===== src/rtl/if_fetch_ctrl.sv =====
// Fetch-side controller between the PC register and instruction memory.
// Issues one fetch per accepted request, buffers in-order responses, and hands them to decode.
module if_fetch_ctrl #(
  parameter int DEPTH = 4
) (
  input  logic        clk,
  input  logic        reset,
  input  logic [31:0] pc_in,
  output logic [31:0] next_pc,
  output logic        stall,
  output logic        imem_req_valid,
  input  logic        imem_req_ready,
  output logic [31:0] imem_req_addr,
  input  logic        imem_resp_valid,
  input  logic [31:0] imem_resp_data,
  input  logic        redirect_valid,
  input  logic [31:0] redirect_pc,
  output logic        id_valid,
  output logic [31:0] id_instr,
  output logic [31:0] id_pc,
  input  logic        id_ready
);

  localparam int PW = $clog2(DEPTH);
  localparam int CW = PW + 1;

  typedef logic [CW-1:0] ptr_t;
  typedef logic [CW:0]   wide_t;

  localparam ptr_t  DEPTH_P = ptr_t'(DEPTH);
  localparam wide_t DEPTH_W = wide_t'(DEPTH);

  // Pointers carry one extra wrap bit so a full queue is distinguishable from an empty one.
  ptr_t head_q, head_d;
  ptr_t fill_q, fill_d;
  ptr_t alloc_q, alloc_d;
  ptr_t disc_q, disc_d;
  logic [DEPTH-1:0] filled_q, filled_d;

  logic [31:0] pc_mem    [DEPTH];
  logic [31:0] instr_mem [DEPTH];

  ptr_t  count;
  ptr_t  pending;
  ptr_t  owed;
  wide_t outstanding;
  logic  accept;
  logic  resp_drop;
  logic  resp_fill;
  logic  pop;
  logic [PW-1:0] head_idx;
  logic [PW-1:0] fill_idx;
  logic [PW-1:0] alloc_idx;

  assign head_idx    = head_q[PW-1:0];
  assign fill_idx    = fill_q[PW-1:0];
  assign alloc_idx   = alloc_q[PW-1:0];

  assign count       = alloc_q - head_q;
  assign pending     = alloc_q - fill_q;
  assign outstanding = {1'b0, pending} + {1'b0, disc_q};

  // Reset gates the handshake outputs directly so they drop in the same instant reset asserts.
  assign imem_req_valid = reset && !redirect_valid && (count < DEPTH_P) && (outstanding < DEPTH_W);
  assign imem_req_addr  = pc_in;
  assign accept         = imem_req_valid && imem_req_ready;

  assign next_pc = redirect_valid ? redirect_pc : pc_in + 32'd4;
  assign stall   = !reset || !(redirect_valid || accept);

  assign id_valid = reset && filled_q[head_idx] && (count != '0);
  assign id_instr = instr_mem[head_idx];
  assign id_pc    = pc_mem[head_idx];

  assign pop       = id_valid && id_ready && !redirect_valid;
  assign resp_drop = imem_resp_valid && (disc_q != '0);
  // Responses with nothing pending are protocol errors and are ignored.
  assign resp_fill = imem_resp_valid && (disc_q == '0) && (pending != '0) && !redirect_valid;

  // Every response still owed by a flushed request must be swallowed later; one arriving
  // in the redirect cycle itself settles one of those debts right away.
  assign owed = disc_q + pending;

  always_comb begin
    head_d   = head_q;
    fill_d   = fill_q;
    alloc_d  = alloc_q;
    disc_d   = disc_q;
    filled_d = filled_q;
    if (redirect_valid) begin
      head_d   = '0;
      fill_d   = '0;
      alloc_d  = '0;
      filled_d = '0;
      disc_d   = (imem_resp_valid && (owed != '0)) ? owed - ptr_t'(1) : owed;
    end else begin
      if (accept) begin
        alloc_d             = alloc_q + ptr_t'(1);
        filled_d[alloc_idx] = 1'b0;
      end
      if (resp_drop) begin
        disc_d = disc_q - ptr_t'(1);
      end else if (resp_fill) begin
        fill_d             = fill_q + ptr_t'(1);
        filled_d[fill_idx] = 1'b1;
      end
      if (pop) begin
        head_d             = head_q + ptr_t'(1);
        filled_d[head_idx] = 1'b0;
      end
    end
  end

  always_ff @(posedge clk or negedge reset) begin
    if (!reset) begin
      head_q   <= '0;
      fill_q   <= '0;
      alloc_q  <= '0;
      disc_q   <= '0;
      filled_q <= '0;
    end else begin
      head_q   <= head_d;
      fill_q   <= fill_d;
      alloc_q  <= alloc_d;
      disc_q   <= disc_d;
      filled_q <= filled_d;
    end
  end

  // Payload storage is qualified by the filled bits, so it needs no reset.
  always_ff @(posedge clk) begin
    if (accept) begin
      pc_mem[alloc_idx] <= pc_in;
    end
    if (resp_fill) begin
      instr_mem[fill_idx] <= imem_resp_data;
    end
  end

endmodule


===== config.mk =====
export PLATFORM = asap7
export DESIGN_NAME = if_fetch_ctrl
export DESIGN_NICKNAME = d
export VERILOG_FILES = /design/src/rtl/if_fetch_ctrl.sv
export SDC_FILE = /design/constraint.sdc
export NUM_CORES = 1
export LEC_CHECK = 0
export ABC_AREA = 1
export BUFFER_PORTS_ARGS = -buffer_cell BUFx2_ASAP7_75t_R
export CAP_MARGIN = 20
export CELL_PAD_IN_SITES_DETAIL_PLACEMENT = 0
export CELL_PAD_IN_SITES_GLOBAL_PLACEMENT = 1
export CORE_ASPECT_RATIO = 1.25
export CORE_MARGIN = 1
export CORE_UTILIZATION = 46
export CORNER = TC
export DETAILED_ROUTE_END_ITERATION = 6
export PLACE_DENSITY_LB_ADDON = 0.1
export REMOVE_ABC_BUFFERS = 1
export SLEW_MARGIN = 20
export SYNTH_ARGS = -nofsm -noshare
export SYNTH_HDL_FRONTEND = slang
export SYNTH_SLANG_ARGS = --single-unit

===== constraint.sdc =====
# times in ps, capacitances in fF
create_clock -name clk -period 510 [get_ports clk]
set_input_delay 127.5 -clock clk [delete_from_list [all_inputs] [get_ports clk]]
set_output_delay 127.5 -clock clk [all_outputs]
set_load 1 [all_outputs]

==> metrics list, run 1 <==
- Worst EP arrival: 408 ps
* Remaining max-slew budget at the tightest pin: 22.8%
- Row generation in the floorplan step produced 88 rows.
* Clk Tree Root Cell: BUFx8_ASAP7_75t_R
* Latest clock arrival within the worst-skew pair: 86 ps
* Layout Utilization: 51.8%
* Synth warn: 1
* Commonest non-fill, non-tap cell in the layout: OAI21x1_ASAP7_75t_R
- Setup repair after global routing missed its margin: yes
- Crit start category: register
- In this run the number of cells on the critical path is 11.
- For this run, design rule violations remaining after detail routing come to 0.
- Drt initial violations: 312
- CTS H-tree depth: 1
- Counting tap cells, the placed design contains a total of 1,980 instances.
- The number of hold buffers added after CTS was 0.
- Hold/Removal Path Class: register to register
* Overflow left after global routing: 0
* Post-layout instance count excluding filler cells: 2,017
- Worst stage delay on the critical path: 62 ps
- The tool flagged a number of max-cap violations equal to 0.
* Die height: 26.0 um
- Clock power frac: 20.8%
* TritonCTS clock tree: built
* Least setup slack across all paths after layout: -25.6 ps
- First-pass detailed-route iteration total: 4
* Pin slew with the least headroom to its limit: 247 ps
* Final setup violating endpoints: 1
- Total track usage: 10.3%
* Total placed instance area: 227 um^2
* Residual antenna-violating net count after detailed routing: 0
* Number of input and output port buffers inserted: 232
* Max Slew Vio Count: 0
- In the synthesized netlist the dominant register cell turns out to be DFFHQNx1_ASAP7_75t_R.
- Count of mapped cells out of synthesis: 1,656
- At the end of routability-driven placement, the weighted congestion stood at 0.544.
* Cell-internal power: 0.00163 W
- Ratio of final minimum period to clock period: 105%
- Once detailed placement completed, the half-perimeter wirelength came to 3300 um.
- Hold path depth: 3
- Sequential Power Share: 42.6%
- Synth cell types: 38
- Number of vias after detailed routing: 14,700
- The number of antenna diodes in the final layout is 0.
- Of the total power, the share spent switching nets is 33.3%.
- Hold_ws: 59.3 ps
- Total Wirelength: 4770 um
- Of the total power, combinational logic draws 36.6%.
* Clock skew after layout: 7.67 ps
- Upper clock frequency limit: 1.87 GHz
* Path depth of the worst reg2reg path: 12
- The floorplan step set the die width to 21.2 um.
- Share of layout cells above drive strength 1: 25.2%
- For this design, the slowest cell found on the critical path is FAx1_ASAP7_75t_R.
- Clock-pin slew was measured on the worst setup and hold paths at 18 ps.
- Total I/O pin count: 233
* Initial core utilization: 46.6%
- A synthesized cell averages 0.128 um^2.
- After synthesis the netlist holds a flip-flop and latch count of 272.
- Maximum root-to-sink buffer count: 3
- Syn Std Cell Area: 212 um^2
- The critical path in this run is classified as register to output port.
* Top Family by Delay on Critical Path: adder cells
- P&R area growth vs syn: 11.1%
- The final reports fail on setup timing.
- Summed over all nets, the switching power comes to 0.000812 W.
- Number of buffers created by CTS: 17
- Entering global routing, the biggest net connects 134 pins.
- STA puts the critical path data required time at 383 ps.
* Die Footprint: 551 um^2
- Count of buffering cells on the critical path with inverters included: 3
* Vias in the first global route: 13,500
* Worst vdd ir: 3.58 mV
- The worst setup path is captured at an output port.
* Result of the run: finished with violations
- The core region is 454 um^2.
- Dividing the detail-routed via count by the number of cells gives 7.30.
- Of the synthesized area, sequential elements account for 38.1%.
- Traced cell by cell, the critical path runs through INVx1 -> NOR2x1 -> FAx1 -> FAx1 -> AND3x1 -> OAI21x1 -> NOR3x1 -> AOI21x1 -> INVx1 -> NAND2x1 -> BUFx3.
- In this run the static leakage power is 212 nW.
- Cell area after layout: 235 um^2
* FFs w/ async S/R, synth: 5.88%
- Number of sinks on the clock net: 272
- In the layout the commonest cells are OAI21x1_ASAP7_75t_R (343), INVx1_ASAP7_75t_R (286), DFFHQNx1_ASAP7_75t_R (256).
- The final hold violation count was 0.
- The first global-routing pass estimated 7320 um of wire.
- Areal power density over the cells: 10,400 mW/mm^2
- Final-stage net count: 1,935
* Final critical delay including setup and external delays: 536 ps
- After detailed routing, the average wire length per cell comes to 2.37 um.
- Top fanout value on the critical path: 2
[power by group through the flow]
stage	Combinational [W]	Clock, W	Sequential (W)
3_3_place_gp	0.000887	0	0.00107
5_1_grt	0.000951	0.000532	0.00105
6_report	0.000893	0.000507	0.00104
4_1_cts	0.000901	0.000514	0.00104
3_5_place_dp	0.000893	0	0.00107
2_1_floorplan	0.000695	0	0.00106
[timing repair]
item | in CTS | in global routing
gates cloned | 0 | 1
endpoints found under the setup margin | 11 | 114
resized for setup | 2 | 0
setup buffers | 4 | 3
pin swaps | 1 | 2
[final cells by class]
class / count / area (um^2)
Clock buffer: 26 / 6.77
Clock inverter: 3 / 0.248
Fill cell: 2458 / 219
Inverter: 297 / 13.2
Multi-Input combinational cell: 944 / 106
Sequential cell: 272 / 80.7
Tap cell: 176 / 5.13
Tie cell: 16 / 0.700
Timing Repair Buffer: 283 / 22.8
[synthesized netlist by cell type (all sizes together), types with 2 or more instances]
cell type | count | share of area (%)
OAI21 | 343 | 19
INV | 297 | 6.2
DFFHQN | 256 | 35
NAND2 | 178 | 7.5
BUF | 142 | 5.7
OA21 | 70 | 3.4
AO221 | 64 | 4.4
AND2 | 38 | 1.6
AO22 | 38 | 2.4
NOR2 | 38 | 1.6
OAI22 | 32 | 2.2
AO21 | 31 | 1.3
AOI21 | 24 | 1.3
XOR2 | 24 | 1.8
AND3 | 21 | 0.87
DFFASRHQN | 16 | 2.9
NAND3 | 10 | 0.82
OR3 | 9 | 0.37
AND4 | 7 | 0.34
NOR3 | 7 | 0.53
AOI22 | 2 | 0.14
FA | 2 | 0.19
OR4 | 2 | 0.096
[state kept, by name, summed over array words and instances, names as in the netlist]
register   flops
alloc_q        3
disc_q         3
fill_q         3
filled_q       4
head_q         3
instr_mem    128
pc_mem       128
[metrics by stage]
step	total power, W	setup TNS (ps)	setup slack [ps]
global placement	0.00195	0	20.2
detailed placement	0.00196	0	18.6
CTS	0.00246	-35.0	-34.2
global route	0.00253	-63.0	-49.8
floorplan	0.00176	-52506	-277
finish	0.00244	-25.6	-25.6
[routing by layer]
metal  routed length (um)  vias up  GRT usage [%]
M4                    450      108           3.35
M5                    108        0           1.88
M7                      0        -              0
M3                   2360      739           21.7
M6                      0        0              0
M2                   1860     8132           22.8
M1                      -     5737              -
[worst paths after layout]
| kind | start | to | slack, ps |
|---|---|---|---|
| max in group asynchronous | reset | head_q[2] | 423 |
| setup / recovery | alloc_q[0] | stall | -26 |
| min in group asynchronous | reset | disc_q[1] | 62 |
| hold / removal | pc_mem[2][24] | pc_mem[2][24] | 59 |
| setup reg to reg | alloc_q[0] | pc_mem[2][3] | 18 |
| hold reg to reg | pc_mem[2][24] | pc_mem[2][24] | 59 |
[cell families (layout without fill, tap and decap cells)]
logic type | after synthesis | after routing | share of synthesized area, %
AO/OA/AOI/OAI | 606 | 606 | 34.1
AND/OR/NAND/NOR | 311 | 311 | 13.7
adder cells (fa/ha/maj) | 2 | 2 | 0.193
flip-flops | 272 | 272 | 38.1
buffers and inverters | 439 | 609 | 11.9
XOR/XNOR | 25 | 25 | 1.90
other | 1 | 16 | 0.0207
[worst min-delay path: stages, from the launching register on]
cell                  delay (ps)
DFFHQNx1_ASAP7_75t_R          49
INVx1_ASAP7_75t_R             11
OAI21x1_ASAP7_75t_R            8
OAI21x1_ASAP7_75t_R            6
Note: power is estimated with default switching activity, not from simulation.
==> run 2, diff against run 1 <==
CORE_UTILIZATION = 42   (was 46)
clock period = 470 ps   (was 510 ps; I/O delays follow)
==> run 2 against run 1 <==
Effect of this change:
- cell count rose by 2.8%
- routed wire length rose by 8.1%
- largest power group unchanged
- non-clock buffer count rose by 48
- register-to-register slack improved by 13 ps
- global-route usage fell by 0.26 points
- worst hold slack got worse by 3.8 ps
- the flow still finishes with violations (setup timing)
- highest routed layer unchanged
==> metrics list, run 2 (synthesis results as in run 1) <==
* Result of the run: finished with violations (unchanged)
- Failing checks: setup timing (unchanged)
* Total I/O pin count: 233 (unchanged)
- The pin count of the biggest net entering global routing is 42 (was 134).
* Core footprint: 498 um^2 (was 454 um^2)
- The final hold violation count came to 0 (unchanged).
* Worst EP arrival: 428 ps (was 408 ps)
* Worst EP required: 353 ps (was 383 ps)
- The number of max-capacitance violations reported came to 0 (unchanged).
- The final instance area is 241 um^2 (was 235 um^2).
- The worst reg2reg path startpoint is alloc_q[0] (unchanged).
* Share of layout cells above drive strength 1: 27.2% (was 25.2%)
- The TritonCTS clock tree is built (unchanged).
* Number of vias after detailed routing: 15,000 (was 14,700)
- The number of levels in the clock H-tree was 1 (unchanged).
* Slowest stage cell, crit path: FAx1_ASAP7_75t_R (unchanged)
* Overflow left after global routing: 0 (unchanged)
- The type of destination of the critical path is an output port (unchanged).
- The leakage power figure was 223 nW (was 212 nW).
* Wire per inst: 2.49 um (was 2.37 um)
- The final max-slew violation count was 0 (unchanged).
- Critical Path, Cell by Cell: INVx1 -> NOR2x1 -> FAx1 -> FAx1 -> AND3x1 -> OAI21x1 -> NOR3x1 -> AOI21x1 -> INVx1 -> NAND2x1 -> BUFx3 (unchanged).
* Crit start category: register (unchanged)
- The setup slack of the critical path after layout is -75.1 ps (was -25.6 ps).
- The weighted congestion at the end of routability-driven global placement came to 0.573 (was 0.544).
* Clock-pin slew reported for the worst setup and hold paths after clock tree synthesis: 16 ps (was 18 ps)
* Post-route total power: 0.00265 W (was 0.00244 W)
* Upper clock frequency limit: 1.83 GHz
- The setup violation total in the final timing report is 2 (was 1).
* Pin slew with the least headroom to its limit: 237 ps (was 247 ps)
- The total power per unit cell area came to 11,000 mW/mm^2 (was 10,400 mW/mm^2).
* Number of input and output port buffers inserted: 232 (unchanged)
- Vias in the first global route: 13,900 (was 13,500)
- Layout Utilization: 48.4% (was 51.8%)
* Final critical delay including setup and external delays: 545 ps
- Clk Tree Root Cell: BUFx8_ASAP7_75t_R (unchanged)
- Top Registers: instr_mem: 128 flops, pc_mem: 128 flops, filled_q: 4 flops (unchanged)
- ANT cells: 0 (unchanged)
- Critical register-to-register path endpoint: pc_mem[2][0] (was pc_mem[2][3])
- Combined flip-flop and latch cell area: 80.7 um^2 (unchanged)
- The highest cell delay on the worst timing path was 79 ps (was 62 ps).
- The total routing usage reported by global routing was 10.0% (was 10.3%).
* First-pass detailed-route iteration total: 4 (unchanged)
- The worst hold path class is primary input to async pin (was register to register).
- The cell count of the worst reg-to-reg path is 12 (unchanged).
- The number of clock sinks came to 272 (unchanged).
- The sum of routed wire length over all layers came to 5160 um (was 4770 um).
* Number of buffers created by CTS: 17 (unchanged)
* Final-layout setup total negative slack: -116 ps (was -25.6 ps)
* P&R area growth vs syn: 13.6% (was 11.1%)
* DRC violations left: 0 (unchanged)
- The starting density of the core is 42.6% (was 46.6%).
* Leading cell types in the layout, fill and taps excluded: OAI21x1_ASAP7_75t_R (343), INVx1_ASAP7_75t_R (286), DFFHQNx1_ASAP7_75t_R (256) (unchanged)
- The number of cell rows is 92 (was 88).
- Maximum root-to-sink buffer count: 3 (unchanged)
- First-pass GRT wire length: 7650 um (was 7320 um)
- The height of the die came to 27.1 um (was 26.0 um).
- The number of filler cells placed in the layout came to 2,734 (was 2,458).
- The most common library cell in the layout ignoring fill and taps is OAI21x1_ASAP7_75t_R (unchanged).
* Die width: 22.1 um (was 21.2 um)
* Latest clock arrival within the worst-skew pair: 86 ps (about the same)
- The number of nets in the layout is 1,983 (was 1,935).
- The worst setup skew after layout was 7.55 ps (was 7.67 ps).
- The peak supply drop is 4.16 mV (was 3.58 mV).
- Routed via count divided by cell count: 7.23 (was 7.30)
- The critical path start-end classification was register to output port (unchanged).
- The cell area after placement is 232 um^2 (was 227 um^2).
- The final antenna-violating net count is 0 (unchanged).
* Area occupied by multi-input gates: 106 um^2 (about the same)
- Die Footprint: 599 um^2 (was 551 um^2)
- The critical-path maximum fanout is 4 (was 2).
- Setup repair after global routing missed its margin: yes (unchanged).
- The half-perimeter wire length after detailed placement came to 3550 um (was 3300 um).
- Drt initial violations: 272 (was 312)
- Remaining max-slew budget at the tightest pin: 25.8% (was 22.8%)
- Hold bufs inserted after CTS: 0 (unchanged)
- Ratio of final minimum period to clock period: 116%
- Slack of the worst reg-to-reg path: 31 ps (was 18 ps)
[run 2: changes by cell type in the layout (fill, tap and decap cells not counted), moves of 2 or more]
cell                change
BUFx3_ASAP7_75t_R      +25
BUFx6f_ASAP7_75t_R     +17
BUFx4f_ASAP7_75t_R      +7
BUFx10_ASAP7_75t_R      +5
BUFx24_ASAP7_75t_R      -3
BUFx2_ASAP7_75t_R       -2
NOR2x1_ASAP7_75t_R      -2
NOR2x2_ASAP7_75t_R      +2
[run 2: worst max path at each step]
stage                     startpoint      endpoint  slack [ps]  cells after the start
after floorplan           alloc_q[0]  pc_mem[0][0]        -317                     11
after global placement    alloc_q[0]         stall          -6                     11
after detailed placement  alloc_q[0]         stall          -7                     11
after CTS                 alloc_q[0]         stall         -82                     11
after global routing      alloc_q[0]         stall        -100                     11
final                     alloc_q[0]         stall         -75                     11
[run 2: final cells by class]
type / count / share of cell area [%]
Multi-Input combinational cell: 944 / 44.0
Sequential cell: 272 / 33.5
Timing Repair Buffer: 331 / 11.7
Inverter: 297 / 5.49
Clock buffer: 27 / 2.68
Tap cell: 184 / 2.23
Tie cell: 16 / 0.291
Clock inverter: 2 / 0.0909
[run 2: what timing repair did]
item                       in CTS  in global routing
pin swaps                       1                  1
setup buffers                   9                  5
cloned                          0                  4
resized for setup              15                  8
setup endpoints to repair      65                 20
[run 2: report_power, final]
group / switching (W) / internal, W / total (W)
logic: 0.000584 / 0.000403 / 0.000987
registers: 0.0000601 / 0.00107 / 0.00113
clock network: 0.000247 / 0.000284 / 0.000531
total: 0.000892 / 0.00176 / 0.00265
[run 2: critical path, delay by kind of cell (launching register included)]
kind | cells | cell delay (ps)
adders and majority gates | 2 | 117
and+or+nand+nor | 4 | 79
DFF | 1 | 61
buffers and inverters | 3 | 52
AOI/OAI and AO/OA | 2 | 32
[run 2: stage by stage]
stage                     setup WS (ps)  hold slack [ps]  cells
after floorplan                    -317             58.5   1529
after global placement            -5.74             59.5   2026
after detailed placement          -6.82             59.8   2026
after CTS                         -82.1             53.7   2064
after global routing              -99.8             52.6   2073
final                             -75.1             55.5   2073
[run 2: routing by layer]
layer / global-route usage, % / vias to the layer above / wire (um)
M1: - / 5833 / -
M2: 22.4 / 8337 / 2000
M3: 21.2 / 711 / 2590
M4: 3.04 / 112 / 447
M5: 1.88 / 0 / 120
M6: 0 / 0 / 0
M7: 0 / - / 0
==> run 3, diff against run 2 <==
clock period = 439 ps   (was 470 ps; I/O delays follow)
==> run 3 against run 2 <==
Effect of this change:
- the run still ends with setup timing unresolved
- critical path depth grew 1
- sequential share of layout area shrank 1.8 points
- total power grew 9.7%
- cell count grew 2.7%
- final area grew 5.7%
- clock power grew 4.9%
- clock skew grew 0.088 ps
- routed wire length grew 7.8%
- critical endpoint unchanged
- largest cell class unchanged
- largest power group unchanged
==> metrics list, run 3 (synthesis results as in run 1) <==
- Result of the run: finished with violations (unchanged)
- Failing checks: setup timing (unchanged)
* Commonest non-fill, non-tap cell in the layout: OAI21x1_ASAP7_75t_R (unchanged)
* First-pass detailed-route iteration total: 4 (unchanged)
- Kind of critical path: register to output port (unchanged)
* GR M4 Demand/Resource: 3.35% (was 3.04%)
- The number of CTS-inserted buffers was 17 (unchanged).
- The kind of start point of the critical path is a register (unchanged).
* Number of vias after detailed routing: 15,500 (was 15,000)
* Sum of net half-perimeters after detailed placement: 3560 um (was 3550 um)
- The number of levels in the clock H-tree was 1 (unchanged).
* Worst stage delay on the critical path: 63 ps (was 79 ps)
- Max Cap Viol: 0 (unchanged)
* DP Worst Slack: -2.68 ps (was -6.82 ps)
* Hold_ws: 48.8 ps (was 55.5 ps)
- Slowest stage cell, crit path: FAx1_ASAP7_75t_R (unchanged)
- Residual antenna-violating net count after detailed routing: 0 (unchanged)
- The proportion of power drawn by the clock network is 19.2% (was 20.1%).
* Worst EP required: 329 ps (was 353 ps)
- Die Footprint: 599 um^2 (unchanged)
* Overflow left after global routing: 0 (unchanged)
* Areal power density over the cells: 11,400 mW/mm^2 (was 11,000 mW/mm^2)
* Switching share of power: 33.5% (was 33.7%)
- GR Util M2: 23.7% (was 22.4%)
* Routed via count divided by cell count: 7.27 (was 7.23)
* Std-Cell Rows: 92 (unchanged)
* Max Slew Vio Count: 0 (unchanged)
- Clock skew after layout: 7.64 ps (was 7.55 ps)
* Static leakage power: 262 nW (was 223 nW)
- Initial core utilization: 42.6% (unchanged)
* TritonCTS clock tree: built (unchanged)
- Top fanout value on the critical path: 3 (was 4)
- Total Wirelength: 5560 um (was 5160 um)
* Final-stage net count: 2,039 (was 1,983)
- Pin slew with the least headroom to its limit: 117 ps (was 237 ps)
* Die height: 27.1 um (unchanged)
* Hold/Removal Path Class: primary input to async pin (unchanged)
- Critical Path, Cell by Cell: INVx1 -> NOR2x1 -> FAx1 -> BUFx3 -> FAx1 -> AND3x1 -> OAI21x1 -> NOR3x1 -> AOI21x1 -> INVx1 -> NAND2x1 -> BUFx3 (was INVx1 -> NOR2x1 -> FAx1 -> FAx1 -> AND3x1 -> OAI21x1 -> NOR3x1 -> AOI21x1 -> INVx1 -> NAND2x1 -> BUFx3)
- Setup repair after global routing missed its margin: yes (unchanged).
- Die width: 22.1 um (unchanged)
- Vias in the first global route: 14,000 (was 13,900)
* GRT Max-Usage Layer: M2 (unchanged)
* Share of layout cells above drive strength 1: 31.1% (was 27.2%)
* Post-route total power: 0.00291 W (was 0.00265 W)
* Part of the total power dissipated in combinational logic: 39.2% (was 37.3%)
- The total internal power was 0.00193 W (was 0.00176 W).
* Ratio of final minimum period to clock period: 121%
- Fill cell instance count of the final layout: 2,565 (was 2,734)
* Latest clock arrival within the worst-skew pair: 85 ps (was 86 ps)
- The setup violation total in the final timing report came to 60 (was 2).
- The setup slack of the critical path after layout was -91.3 ps (was -75.1 ps).
- Global routing usage on M3: 22.6% (was 21.2%)
- Clock-pin slew reported for the worst setup and hold paths after clock tree synthesis: 18 ps (was 16 ps)
* DRC violations left: 0 (unchanged)
- Total I/O pin count: 233 (unchanged)
- Worst EP arrival: 421 ps (was 428 ps)
* Number of endpoints with negative hold slack in the final report: 0 (unchanged)
- Sequential Power Share: 41.6% (was 42.7%)
- Type of element capturing the critical path: output port (unchanged)
- The DRC violation total after the first TritonRoute iteration was 298 (was 272).
* Final critical delay including setup and external delays: 530 ps
- ANT cells: 0 (unchanged)
- Worst vdd ir: 4.06 mV (was 4.16 mV)
- Leading cell types in the layout, fill and taps excluded: OAI21x1_ASAP7_75t_R (343), INVx1_ASAP7_75t_R (286), DFFHQNx1_ASAP7_75t_R (256) (unchanged)
- The pin count of the biggest net entering global routing came to 39 (was 42).
- The number of clock sinks was 272 (unchanged).
- Top Registers: instr_mem: 128 flops, pc_mem: 128 flops, filled_q: 4 flops (unchanged)
- Clk Tree Root Cell: BUFx8_ASAP7_75t_R (unchanged)
- Remaining max-slew budget at the tightest pin: 63.4% (was 25.8%)
* Final-layout setup total negative slack: -488 ps (was -116 ps)
* Total track usage: 10.6% (was 10.0%)
- The reported net switching power came to 0.000974 W (was 0.000892 W).
- GPL Wtd Cong: 0.574 (was 0.573)
* First-pass GRT wire length: 8010 um (was 7650 um)
- Core footprint: 498 um^2 (unchanged)
- Wire per inst: 2.61 um (was 2.49 um)
- The maximum buffer depth of the clock tree came to 3 (unchanged).
- The total of buffers placed on input and output ports is 232 (unchanged).
- The layout overhead on the synthesized area was 20.2% (was 13.6%).
* Upper clock frequency limit: 1.89 GHz
-- run 3: power groups by stage --
stage	Sequential [W]	Combinational [W]	Clock, W
2_1_floorplan	0.00124	0.000807	0
3_3_place_gp	0.00124	0.00106	0
6_report	0.00121	0.00114	0.000557
4_1_cts	0.00121	0.00109	0.000566
5_1_grt	0.00122	0.00120	0.000588
3_5_place_dp	0.00124	0.00107	0
-- run 3: area by class of cell --
cell class                 instances  area [um^2]  share of cell area, %
clock buffer                      24         5.98                   2.35
clock inverter                     5        0.889                  0.349
inverter                         297         13.3                   5.24
multi-input combinational        946          107                   42.0
sequential                       272         80.7                   31.7
tap                              184         5.37                   2.11
tie                               16        0.700                  0.275
timing repair buffer             385         40.6                   16.0
-- run 3: what timing repair did --
item,4_1_cts,5_1_grt
resized for setup,87,170
hold endpoints to repair,0,0
setup buffers,14,12
setup endpoints to repair,69,213
cloned,12,23
hold buffers,0,0
pin swaps,18,50
-- run 3: worst paths after layout --
check	from	endpoint	slack, ps	cells after the start
setup / recovery	alloc_q[0]	stall	-91	12
hold reg to reg	pc_mem[0][31]	pc_mem[0][31]	60	3
min in group clk	imem_resp_data[6]	instr_mem[3][6]	50	2
max in group asynchronous	reset	fill_q[1]	367	2
setup reg to reg	alloc_q[0]	pc_mem[3][7]	4	15
hold / removal	reset	head_q[0]	49	2
-- run 3: worst max-delay path: cells and delay by family (launching register included) --
kind / cells / cell delay (ps)
compound gates: 2 / 31
fa+ha+maj: 2 / 88
buf+inv: 4 / 78
flops: 1 / 61
simple gates: 4 / 78
-- run 3: layer usage --
layer | vias to the layer above | wire length [um]
M6 | 0 | 0
M1 | 5948 | -
M2 | 8653 | 2080
M3 | 768 | 2840
M4 | 107 | 518
M7 | - | 0
M5 | 2 | 116
-- run 3: through the flow --
step | instances | utilization (%) | instance area [um^2]
4_1_cts | 2096 | 49.2 | 245
3_3_place_gp | 2041 | 46.8 | 233
2_1_floorplan | 1529 | - | 200
3_5_place_dp | 2041 | 46.8 | 233
5_1_grt | 2129 | 51.1 | 254
6_report | 2129 | 51.1 | 254
